===== config.mk =====
export PLATFORM = ihp-sg13g2
export DESIGN_NAME = seven_seg_capture
export DESIGN_NICKNAME = d
export VERILOG_FILES = /design/src/rtl/seven_seg_capture.sv
export SDC_FILE = /design/constraint.sdc
export NUM_CORES = 1
export LEC_CHECK = 0
export BUFFER_PORTS_ARGS = -buffer_cell sg13g2_buf_2
export CAP_MARGIN = 25
export CORE_ASPECT_RATIO = 1.1
export CORE_MARGIN = 20
export CORE_UTILIZATION = 50
export CTS_BUF_LIST = sg13g2_buf_4 sg13g2_buf_8
export DETAILED_ROUTE_END_ITERATION = 7
export HOLD_SLACK_MARGIN = 0.1
export PLACE_DENSITY_LB_ADDON = 0.12
export SKIP_CTS_REPAIR_TIMING = 1
export SLEW_MARGIN = 20
export SYNTH_ARGS = -nofsm -noshare
export SYNTH_HDL_FRONTEND = slang
export SYNTH_SLANG_ARGS = --single-unit

===== constraint.sdc =====
create_clock -name CLK -period 1.9 [get_ports CLK]
set_input_delay 0 -clock CLK [delete_from_list [all_inputs] [get_ports CLK]]
set_output_delay 0 -clock CLK [all_outputs]
set_load 0.1 [all_outputs]

===== src/rtl/seven_seg_capture.sv =====
// Snoops a multiplexed 7-segment display bus and reconstructs per-digit BCD/DP values.
// A pattern is accepted after STABLE_CNT identical samples with exactly one digit common low.
module seven_seg_capture #(
  parameter int NUM_DIG    = 8,
  parameter int STABLE_CNT = 4
) (
  input  logic                 CLK,
  input  logic                 RST,
  input  logic [7:0]           SEG_DATA,
  input  logic [NUM_DIG-1:0]   SEG_COM,
  output logic [4*NUM_DIG-1:0] BCD_OUT,
  output logic [NUM_DIG-1:0]   DOT_OUT,
  output logic [NUM_DIG-1:0]   DIG_VALID,
  output logic                 ERR,
  output logic [3:0]           ERR_DIG,
  output logic                 FRAME_DONE
);

  localparam int         IDX_W   = (NUM_DIG > 1) ? $clog2(NUM_DIG) : 1;
  localparam logic [3:0] CNT_MAX = 4'(STABLE_CNT);

  typedef enum logic [1:0] {
    ST_IDLE,
    ST_WAIT,
    ST_ACCEPT,
    ST_LOCKED
  } state_t;

  typedef struct packed {
    logic       ok;
    logic [3:0] val;
  } dec_t;

  function automatic logic f_one_low(input logic [NUM_DIG-1:0] com);
    int zeros;
    zeros = 0;
    for (int i = 0; i < NUM_DIG; i++) begin
      if (!com[i]) zeros++;
    end
    return (zeros == 1);
  endfunction

  function automatic logic [3:0] f_low_idx(input logic [NUM_DIG-1:0] com);
    logic [3:0] idx;
    idx = '0;
    for (int i = 0; i < NUM_DIG; i++) begin
      if (!com[i]) idx = 4'(i);
    end
    return idx;
  endfunction

  function automatic dec_t f_decode(input logic [6:0] segs);
    case (segs)
      7'b1111110: return '{ok: 1'b1, val: 4'd0};
      7'b0110000: return '{ok: 1'b1, val: 4'd1};
      7'b1101101: return '{ok: 1'b1, val: 4'd2};
      7'b1111001: return '{ok: 1'b1, val: 4'd3};
      7'b0110011: return '{ok: 1'b1, val: 4'd4};
      7'b1011011: return '{ok: 1'b1, val: 4'd5};
      7'b1011111: return '{ok: 1'b1, val: 4'd6};
      7'b1110000: return '{ok: 1'b1, val: 4'd7};
      7'b1111111: return '{ok: 1'b1, val: 4'd8};
      7'b1111011: return '{ok: 1'b1, val: 4'd9};
      7'b0000000: return '{ok: 1'b1, val: 4'hF};
      default:    return '{ok: 1'b0, val: 4'h0};
    endcase
  endfunction

  state_t               r_state;
  logic [7:0]           r_seg;
  logic [NUM_DIG-1:0]   r_com;
  logic [3:0]           r_cnt;
  logic [NUM_DIG-1:0]   r_seen;
  logic [4*NUM_DIG-1:0] r_bcd;
  logic [NUM_DIG-1:0]   r_dot;
  logic [NUM_DIG-1:0]   r_valid;
  logic                 r_err;
  logic [3:0]           r_err_dig;
  logic                 r_frame;

  logic                 w_in_legal;
  logic                 w_same;
  logic [3:0]           w_cnt_nxt;
  logic [3:0]           w_sel;
  logic [IDX_W-1:0]     w_idx;
  dec_t                 w_dec;
  logic [NUM_DIG-1:0]   w_seen_set;

  // The counter tracks how long the value being loaded into the sample register has been stable,
  // so it always describes the sample register contents after the same edge.
  assign w_in_legal = f_one_low(SEG_COM);
  assign w_same     = ({SEG_DATA, SEG_COM} == {r_seg, r_com});
  assign w_sel      = f_low_idx(r_com);
  assign w_idx      = w_sel[IDX_W-1:0];
  assign w_dec      = f_decode(r_seg[7:1]);

  // NOTE: every signal assigned in always_comb gets a default first so no latch is inferred.
  always_comb begin
    w_cnt_nxt = '0;
    if (w_in_legal) begin
      if (!w_same)               w_cnt_nxt = 4'd1;
      else if (r_cnt >= CNT_MAX) w_cnt_nxt = CNT_MAX;
      else                       w_cnt_nxt = r_cnt + 4'd1;
    end
  end

  always_comb begin
    w_seen_set        = r_seen;
    w_seen_set[w_idx] = 1'b1;
  end

  // NOTE: sequential state uses non-blocking assignments so all registers update from pre-edge values.
  always_ff @(posedge CLK or negedge RST) begin
    if (!RST) begin
      r_state   <= ST_IDLE;
      r_seg     <= '0;
      r_com     <= '0;
      r_cnt     <= '0;
      r_seen    <= '0;
      r_bcd     <= '0;
      r_dot     <= '0;
      r_valid   <= '0;
      r_err     <= 1'b0;
      r_err_dig <= '0;
      r_frame   <= 1'b0;
    end else begin
      r_seg   <= SEG_DATA;
      r_com   <= SEG_COM;
      r_cnt   <= w_cnt_nxt;
      r_err   <= 1'b0;
      r_frame <= 1'b0;
      case (r_state)
        ST_IDLE: begin
          if (w_in_legal) r_state <= ST_WAIT;
        end
        ST_WAIT: begin
          if (!w_in_legal)                r_state <= ST_IDLE;
          else if (w_cnt_nxt == CNT_MAX) r_state <= ST_ACCEPT;
        end
        ST_ACCEPT: begin
          if (w_dec.ok) begin
            r_bcd[4*w_idx +: 4] <= w_dec.val;
            r_dot[w_idx]        <= r_seg[0];
            r_valid[w_idx]      <= 1'b1;
          end else begin
            r_err     <= 1'b1;
            r_err_dig <= w_sel;
          end
          // A faulty digit still counts toward the frame so one bad digit cannot stall it.
          if (&w_seen_set) begin
            r_frame <= 1'b1;
            r_seen  <= '0;
          end else begin
            r_seen <= w_seen_set;
          end
          // The bus may already have moved on at this edge; re-filter rather than lock.
          if (!w_in_legal)  r_state <= ST_IDLE;
          else if (!w_same) r_state <= ST_WAIT;
          else              r_state <= ST_LOCKED;
        end
        ST_LOCKED: begin
          if (!w_in_legal)  r_state <= ST_IDLE;
          else if (!w_same) r_state <= ST_WAIT;
        end
        default: r_state <= ST_IDLE;
      endcase
    end
  end

  assign BCD_OUT    = r_bcd;
  assign DOT_OUT    = r_dot;
  assign DIG_VALID  = r_valid;
  assign ERR        = r_err;
  assign ERR_DIG    = r_err_dig;
  assign FRAME_DONE = r_frame;

endmodule


==> results of run 1 <==
[Yosys cell counts, drive strengths merged]
| library cell | n |
|---|---|
| dfrbpq | 82 |
| inv | 29 |
| mux2 | 28 |
| o21ai | 28 |
| a21oi | 24 |
| xor2 | 18 |
| buf | 14 |
| nand2b | 12 |
| nor2 | 12 |
| or2 | 10 |
| and2 | 9 |
| nand2 | 9 |
| nand3 | 9 |
| nand3b | 9 |
| a21o | 7 |
| nand4 | 7 |
| nor4 | 7 |
| a221oi | 5 |
| nor2b | 5 |
| nor3 | 5 |
| and3 | 4 |
| or3 | 4 |
| xnor2 | 3 |
| a22oi | 2 |
| and4 | 2 |
| or4 | 1 |
| tielo | 1 |
[stage by stage]
stage,hold slack (ns),cells,util (%),setup slack (ns)
detailed placement,0.104,428,57.5,0.317
finish,0.135,476,63.1,0.245
global route,0.107,476,63.1,0.0897
CTS,-0.257,459,61.0,0.288
global placement,0.104,428,57.5,0.359
floorplan,0.0322,346,-,0.662
[final cells by class]
type | count | area share [%]
Tie cell | 1 | 0.0877
Inverter | 29 | 1.91
Clock inverter | 14 | 0.921
Clock buffer | 17 | 4.74
Sequential cell | 82 | 48.5
Timing Repair Buffer | 113 | 13.4
Multi-Input combinational cell | 220 | 30.4
[registers in the layout (all words and copies together), names as in the netlist]
register,flops
FRAME_DONE,1
r_state,2
r_cnt,3
DIG_VALID,8
DOT_OUT,8
r_seg,8
ERR_DIG,3
ERR,1
BCD_OUT,32
r_com,8
r_seen,8
[kinds of logic (layout without fill, tap and decap cells)]
logic type	count (synthesis)	after routing	synth area share [%]
AO/OA/AOI/OAI	66	66	9.71
XOR/XNOR	21	21	4.41
buffers and inverters	43	173	5.36
flip-flops	82	82	58.1
multiplexers	28	28	7.35
other	1	1	0.105
AND/OR/NAND/NOR	105	105	14.9
[layer usage]
layer   GRT usage, %  up-vias  routed length, µm
Metal3          10.9       40               5410
Metal4             0        2                196
Metal2          17.6     1273               6880
Metal1             -     1507                  -
Metal5             0        -                  1
[worst max-delay path: stages (launching register included)]
cell and delay [ns]:
dfrbpq_1 0.20, buf_1 0.16, nand4_1 0.17, nor2_1 0.14
a221oi_1 0.14, buf_1 0.15, buf_1 0.16, a21oi_1 0.20
mux2_1 0.21
[power breakdown]
group	internal, mW	switching, mW	total [mW]
registers	2.34	0.0175	2.36
clock network	0.657	0.461	1.12
logic	0.0755	0.0946	0.170
total	3.08	0.573	3.65
[final timing paths]
path	from	endpoint	slack, ns	cells after the start
max	r_seg[5]	DOT_OUT[6]	0.25	8
min	SEG_DATA[5]	r_seg[5]	0.13	2
max reg2reg	r_seg[5]	DOT_OUT[6]	0.25	8
min reg2reg	r_cnt[2]	r_cnt[1]	0.28	1
max in group asynchronous	RST	DOT_OUT[2]	1.01	5
min in group asynchronous	RST	r_com[7]	0.36	3
==> run_results.csv, run 1 <==
group,metric,value,unit
run_status,outcome,"finished, violations left",
run_status,violations,"fanout limit",
placement,place_hpwl,9270,µm
yosys,syn-num-nets,364,
grt,grtUsageTotal,6.92,%
grt,grt_pass1_wl,19000,µm
pwr,power_density,441,nW/µm²
setup_path,worst_setup_path_start_kind,"flip-flop",
run,max-cap-violations,0,
yosys,synth_seq_cells,82,
clock_tree,htree_levels,4,
layout,fin_area,8280,µm²
sta,hold_violations,0,
floorplanning,die_h,163,µm
sta,rsz0062_at_grt,"no",
floorplanning,initial_core_util,52.7,%
setup_path,path_class,"reg -> reg",
sta,fin_setup_tns,0,ns
clock_tree,clock_sinks,82,
route,avgRoutedWirePerCell,26.2,µm
sta,max_slew_margin,80.9,%
yosys,ys_warn_count,1,
clock_tree,cts_root_buf,"buf_4",
yosys,postSynthCellCount,346,
sta,slew_viol_final,0,
floorplanning,core_area,13100,µm²
route,drc_errors,0,
placement,routabilityCongestion,0.543,
clock_tree,cts_tree,"built",
placement,portBuffers,70,
floorplanning,ios,72,
pwr,vdd_drop_max,0.00535,V
sta,fmax,604,MHz
layout,drive_gt1_share,20.2,%
clock_tree,numCtsBuffers,17,
layout,n_antenna_cell,0,
pwr,fin_total_pwr,3.65,mW
setup_path,worstPathArrival,1.88,ns
placement,postPlaceCellArea,7530,µm²
layout,fill_cells,628,
layout,final_cell_mix,"dfrbpq_1, buf_2, inv_1, mux2_1, o21ai_1",
layout,final_common_cell,"dfrbpq_1",
pwr,p_leak,360,nW
grt,grt_overflow,0,
floorplanning,rows,31,
layout,multi_input_area,2520,µm²
floorplanning,die_area,24800,µm²
route,drt_iter0_drc,169,
setup_path,crit_fanout,8,
layout,seq_area,4020,µm²
setup_path,worst_setup_path_end_kind,"flip-flop",
layout,final_nets,482,
clock_tree,clockBufferDepth,2,
layout,area_growth,19.7,%
grt,grt_max_degree,17,
yosys,synth_cell_type_count,33,
sta,worst_pin_slew,0.478,ns
yosys,synth_area,6910,µm²
hold_path,hold_class,"in -> reg",
sta,setup-violations-final,0,
floorplanning,taps,0,
sta,fin_worst_skew,0.00362,ns
sta,timing.final.crit_share,87.1,%
route,vias,2822,
clock_tree,clk_latency,0.34,ns
yosys,syn_avg_cell_area,20.0,µm²
yosys,yosysSeqAreaShare,58.1,%
yosys,synth.top_cell.area_share,58.1,%
route,antenna_left,0,
route,vias_per_cell,5.93,
route,dr.pass1.iters,4,
sta,layout_min_cycle_time,1.65,ns
clock_tree,path_clk_slew,0.04,ns
yosys,yosysTopAreaCell,"dfrbpq_1",
yosys,synth_area_leaders,"dfrbpq_1, mux2_1, xor2_1, o21ai_1, a21oi_1",
grt,antenna_found_initial,0,
floorplanning,die_width,152,µm
setup_path,required,2.12,ns
grt,grt_pass1_vias,2872,
route,routed_wl,12500,µm
sta,drv_fanout,1,
No activity file was read; power rests on OpenSTA's default activity.
==> run 2, diff against run 1 <==
--- a/config.mk
+++ b/config.mk
@@ -9,7 +9,7 @@
 export CAP_MARGIN = 25
 export CORE_ASPECT_RATIO = 1.1
 export CORE_MARGIN = 20
-export CORE_UTILIZATION = 50
+export CORE_UTILIZATION = 61
 export CTS_BUF_LIST = sg13g2_buf_4 sg13g2_buf_8
 export DETAILED_ROUTE_END_ITERATION = 7
 export HOLD_SLACK_MARGIN = 0.1
==> run 2 against run 1 <==
- worst hold slack improved by 0.0022 ns
- clock skew rose by 0.0035 ns
- via count rose by 2.6%
- first-iteration DRC count rose by 5.3%
- register-to-register slack improved by 0.07 ns
- critical endpoint is now BCD_OUT[1]
- largest cell class unchanged
- final cell count rose by 0.42%
- maximum frequency rose by 4.2%
- sequential share of layout area fell by 0.053 points
- the flow still finishes with violations (fanout limit)
- power fell by 0.14%
- worst setup slack improved by 0.067 ns
==> run_results.csv, run 2 (synthesis gave the netlist of run 1 again) <==
group,metric,value,unit
run_status,outcome,"finished, violations left",
run_status,violations,"fanout limit",
placement,postPlaceCellArea,7540,µm²
placement,routabilityCongestion,0.530,
sta,max_slew_margin,80.7,%
sta,fin_setup_tns,0,ns
pwr,power_frac_comb,4.8,%
grt,antenna_found_initial,0,
route,wl_metal3,5300,µm
run,max-cap-violations,0,
pwr,p_int,3.08,mW
route,metal2Wirelength,7000,µm
layout,area_growth,19.9,%
pwr,power_density,440,nW/µm²
clock_tree,htree_levels,4,
pwr,p_leak,211,nW
pwr,p_sw,568,µW
clock_tree,numCtsBuffers,17,
layout,n_antenna_cell,0,
pwr,vdd_drop_max,0.00579,V
setup_path,worst_setup_path_start_kind,"flip-flop",
route,dr_wl_metal4,219,µm
grt,grtUsageTotal,7.96,%
sta,drv_fanout,1,
hold_path,hold_class,"in -> reg",
layout,drive_gt1_share,19.5,%
placement,place_hpwl,9540,µm
sta,fmax,630,MHz
layout,final_common_cell,"dfrbpq_1",
route,drc_errors,0,
sta,hold_violations,0,
sta,setup-violations-final,0,
grt,grt_max_degree,17,
layout,final_nets,484,
pwr,pwr-share-clk,30.5,%
clock_tree,clockBufferDepth,2,
setup_path,worstPathArrival,1.81,ns
route,drt_iter0_drc,178,
setup_path,path_class,"reg -> reg",
pwr,p_sw_share,15.6,%
placement,dpl.cell_count,430,
floorplanning,die_width,141,µm
route,routed_wl,12500,µm
grt,grt_pass1_wl,19000,µm
floorplanning,ios,72,
placement,portBuffers,70,
grt,grt_overflow,0,
route,vias_per_cell,6.05,
layout,largest_reg_flops,32,
floorplanning,taps,0,
route,avgRoutedWirePerCell,26.2,µm
layout,final_cell_mix,"dfrbpq_1, buf_2, inv_1, mux2_1, o21ai_1",
clock_tree,clk_latency,0.34,ns
route,dr.pass1.iters,4,
route,vias,2894,
clock_tree,clock_sinks,82,
grt,grt_pass1_vias,2884,
sta,layout_min_cycle_time,1.59,ns
clock_tree,path_clk_slew,0.03,ns
clock_tree,cts_tree,"built",
sta,slew_viol_final,0,
setup_path,worst_setup_path_end_kind,"flip-flop",
clock_tree,cts_root_buf,"buf_4",
setup_path,crit_fanout,7,
sta,fin_worst_skew,0.00711,ns
floorplanning,core_area,10700,µm²
sta,rsz0062_at_grt,"no",
sta,timing.final.crit_share,83.6,%
setup_path,required,2.12,ns
floorplanning,die_area,21500,µm²
sta,worst_pin_slew,0.485,ns
route,antenna_left,0,
layout,fin_area,8280,µm²
floorplanning,die_h,152,µm
floorplanning,initial_core_util,64.5,%
floorplanning,rows,28,
pwr,seqPwrFrac,64.8,%
layout,fin_cells,478,
## run 2: metal layers
layer	GRT usage (%)	vias up	part of all wire [%]
Metal2	20.7	1326	56
Metal3	12.1	54	42
Metal4	0	0	1.7
Metal5	0	-	0
Metal1	-	1514	-
## run 2: final cells by class
type | count | area [µm²]
inverters | 29 | 158
clock buffers | 17 | 392
clock inverters | 14 | 76.2
multi-input cells | 220 | 2520
fillers | 437 | 2430
tie cells | 1 | 7.26
flip-flops and latches | 82 | 4020
repair buffers | 115 | 1120
## run 2: final timing paths
path,end,slack (ns),startpoint,depth (start not counted)
setup / recovery,BCD_OUT[1],0.31,r_seg[5],8
hold / removal,r_seg[5],0.14,SEG_DATA[5],2
setup reg to reg,BCD_OUT[1],0.31,r_seg[5],8
hold reg to reg,r_cnt[1],0.29,r_cnt[2],1
max in group asynchronous,BCD_OUT[7],1.03,RST,5
min in group asynchronous,r_com[7],0.26,RST,2
## run 2: power groups by stage
| stage | Clock (mW) | Sequential, mW | Combinational, mW |
|---|---|---|---|
| floorplan | 0 | 2.39 | 0.0874 |
| global placement | 0 | 2.38 | 0.147 |
| detailed placement | 0 | 2.38 | 0.152 |
| CTS | 1.13 | 2.36 | 0.152 |
| global route | 1.21 | 2.36 | 0.188 |
| finish | 1.11 | 2.36 | 0.174 |
## run 2: stage by stage
step                setup WS, ns  util (%)  total power [mW]  hold slack (ns)
global route               0.148      77.3              3.75            0.103
CTS                        0.310      74.7              3.64           -0.249
floorplan                  0.662         -              2.48           0.0322
global placement           0.416      70.3              2.53            0.103
finish                     0.312      77.3              3.64            0.137
detailed placement         0.321      70.3              2.54            0.104
## run 2: critical path: stages, from the launching register on
cell,delay (ns)
dfrbpq_1,0.22
buf_1,0.15
nand4_1,0.17
nor2_1,0.15
a221oi_1,0.12
buf_1,0.15
buf_1,0.16
a21oi_2,0.15
mux2_1,0.19
==> run 3, diff against run 2 <==
--- a/config.mk
+++ b/config.mk
@@ -9,7 +9,7 @@
 export CAP_MARGIN = 25
 export CORE_ASPECT_RATIO = 1.1
 export CORE_MARGIN = 20
-export CORE_UTILIZATION = 61
+export CORE_UTILIZATION = 51
 export CTS_BUF_LIST = sg13g2_buf_4 sg13g2_buf_8
 export DETAILED_ROUTE_END_ITERATION = 7
 export HOLD_SLACK_MARGIN = 0.1
==> constraint.sdc (replaced) <==
create_clock -name CLK -period 1.4 [get_ports CLK]
set_input_delay 0 -clock CLK [delete_from_list [all_inputs] [get_ports CLK]]
set_output_delay 0 -clock CLK [all_outputs]
set_load 0.1 [all_outputs]
==> run 3 against run 2 <==
- the run still ends with fanout limit unresolved
- flip-flop and latch count unchanged
- die area increased by 14%
- power increased by 36%
- via count increased by 2.6%
- clock-buffer cell count unchanged
- final area increased by 2.6%
- first-iteration DRC count decreased by 2.2%
- clock power increased by 37%
- combinational power increased by 40%
==> run_results.csv, run 3 (synthesis gave the netlist of run 1 again) <==
group,metric,value,unit
route,dr.pass1.iters,4,
run,max-cap-violations,0,
setup_path,required,1.62,ns
hold_path,hold_class,"in -> reg",
pwr,p_leak,334,nW
pwr,vdd_drop_max,0.00689,V
sta,slew_viol_final,0,
run_status,violations,"fanout limit",
route,vias_per_cell,5.99,
setup_path,crit_fanout,6,
setup_path,r2r_end,"DOT_OUT[5]",
sta,worst_pin_slew,0.440,ns
sta,fin_worst_skew,0.00238,ns
route,vias,2970,
floorplanning,die_h,162,µm
clock_tree,clk_latency,0.34,ns
sta,hold_violations,0,
layout,drive_gt1_share,22.6,%
clock_tree,clock_sinks,82,
layout,area_growth,23.1,%
clock_tree,cts_tree,"built",
placement,dp_slack,-0.0301,ns
sta,timing.final.crit_share,94.7,%
grt,grt_pass1_vias,2988,
sta,setup_ws,0.0742,ns
sta,holdWs,0.139,ns
clock_tree,numCtsBuffers,17,
route,routed_wl,13400,µm
placement,place_hpwl,10200,µm
floorplanning,die_area,24500,µm²
grt,grt_max_degree,17,
setup_path,rrSetupSlack,0.07,ns
setup_path,worst_setup_path_end_kind,"flip-flop",
grt,grtUsageTotal,7.49,%
pwr,power_density,584,nW/µm²
grt,antenna_found_initial,0,
layout,final_common_cell,"dfrbpq_1",
route,avgRoutedWirePerCell,27.0,µm
sta,fmax,754,MHz
run_status,outcome,"finished, violations left",
floorplanning,ios,72,
route,drc_errors,0,
floorplanning,rows,31,
floorplanning,taps,0,
grt,grt_pass1_wl,20200,µm
setup_path,cpPeakStageDelay,0.22,ns
layout,n_antenna_cell,0,
layout,largest_reg_flops,32,
setup_path,crit_path_cell_trace,"buf_1, nand2b_1, nor3_1, a221oi_1, buf_2, a21oi_1, buf_2, mux2_1",
setup_path,crit_path_frequent_cell,"buf_2",
sta,drv_fanout,1,
hold_path,hold_end,"r_seg[7]",
floorplanning,die_width,151,µm
setup_path,crit_slowest_cell,"dfrbpq_2",
sta,max_slew_margin,82.4,%
hold_path,hold_depth,2,
hold_path,hp-start,"SEG_DATA[7]",
setup_path,worst_setup_path_start_kind,"flip-flop",
setup_path,reg2regPathDepth,8,
placement,routabilityCongestion,0.484,
sta,layout_min_cycle_time,1.33,ns
sta,setup-violations-final,0,
layout,final_util,65.7,%
clock_tree,clockBufferDepth,2,
layout,final_cell_mix,"dfrbpq_1, buf_2, inv_1, buf_1",
route,antenna_left,0,
setup_path,cp_num_buf_inv,3,
placement,portBuffers,70,
setup_path,reg2reg_from,"r_seg[1]",
grt,grt_overflow,0,
setup_path,worstPathArrival,1.55,ns
setup_path,cp_top_family,"buffers and inverters",
setup_path,path_class,"reg -> reg",
clock_tree,path_clk_slew,0.03,ns
clock_tree,cts_root_buf,"buf_4",
route,drt_iter0_drc,174,
layout,final_nets,502,
floorplanning,core_area,12900,µm²
floorplanning,initial_core_util,53.4,%
clock_tree,htree_levels,4,
[run 3: cell count changes in the layout (fill, tap and decap cells not counted), sizes merged]
cell / delta
buf: +18
[run 3: metal layers]
metal   part of all wire [%]  GRT usage [%]  wire, µm  vias up
Metal5                  0.19              0        25        -
Metal4                   1.7              0       233        2
Metal3                    44           11.9      5950       55
Metal2                    54           18.6      7190     1360
Metal1                     -              -         -     1553
[run 3: cell type report]
cell class | count | area (µm²)
fillers | 619 | 4430
flip-flops and latches | 82 | 4030
multi-input cells | 220 | 2550
repair buffers | 133 | 1290
clock buffers | 17 | 392
inverters | 29 | 158
clock inverters | 14 | 76.2
tie cells | 1 | 7.26
[run 3: how the worst max path moves through the flow]
stage	startpoint	to	slack [ns]	cells after the start
finish	r_seg[1]	DOT_OUT[5]	0.07	8
global route	r_com[4]	r_seen[2]	-0.03	7
CTS	r_seg[7]	DOT_OUT[7]	-0.05	6
detailed placement	r_com[4]	r_seen[2]	-0.03	6
global placement	r_com[4]	r_seen[2]	-0.04	6
floorplan	r_com[7]	BCD_OUT[13]	0.16	6
[run 3: power by group]
group	internal (mW)	switching (mW)	total (mW)
registers	3.18	0.0255	3.21
logic	0.107	0.135	0.243
clock network	0.892	0.626	1.52
total	4.18	0.786	4.97
[run 3: stage by stage]
step	setup TNS (ns)	instance area (µm²)	cells	power [mW]
after floorplan	0	6910	346	3.36
after global placement	-0.255	7640	442	3.44
after detailed placement	-0.164	7640	442	3.44
after CTS	-0.413	8110	473	4.95
after global routing	-0.134	8500	496	5.11
final	0	8500	496	4.97
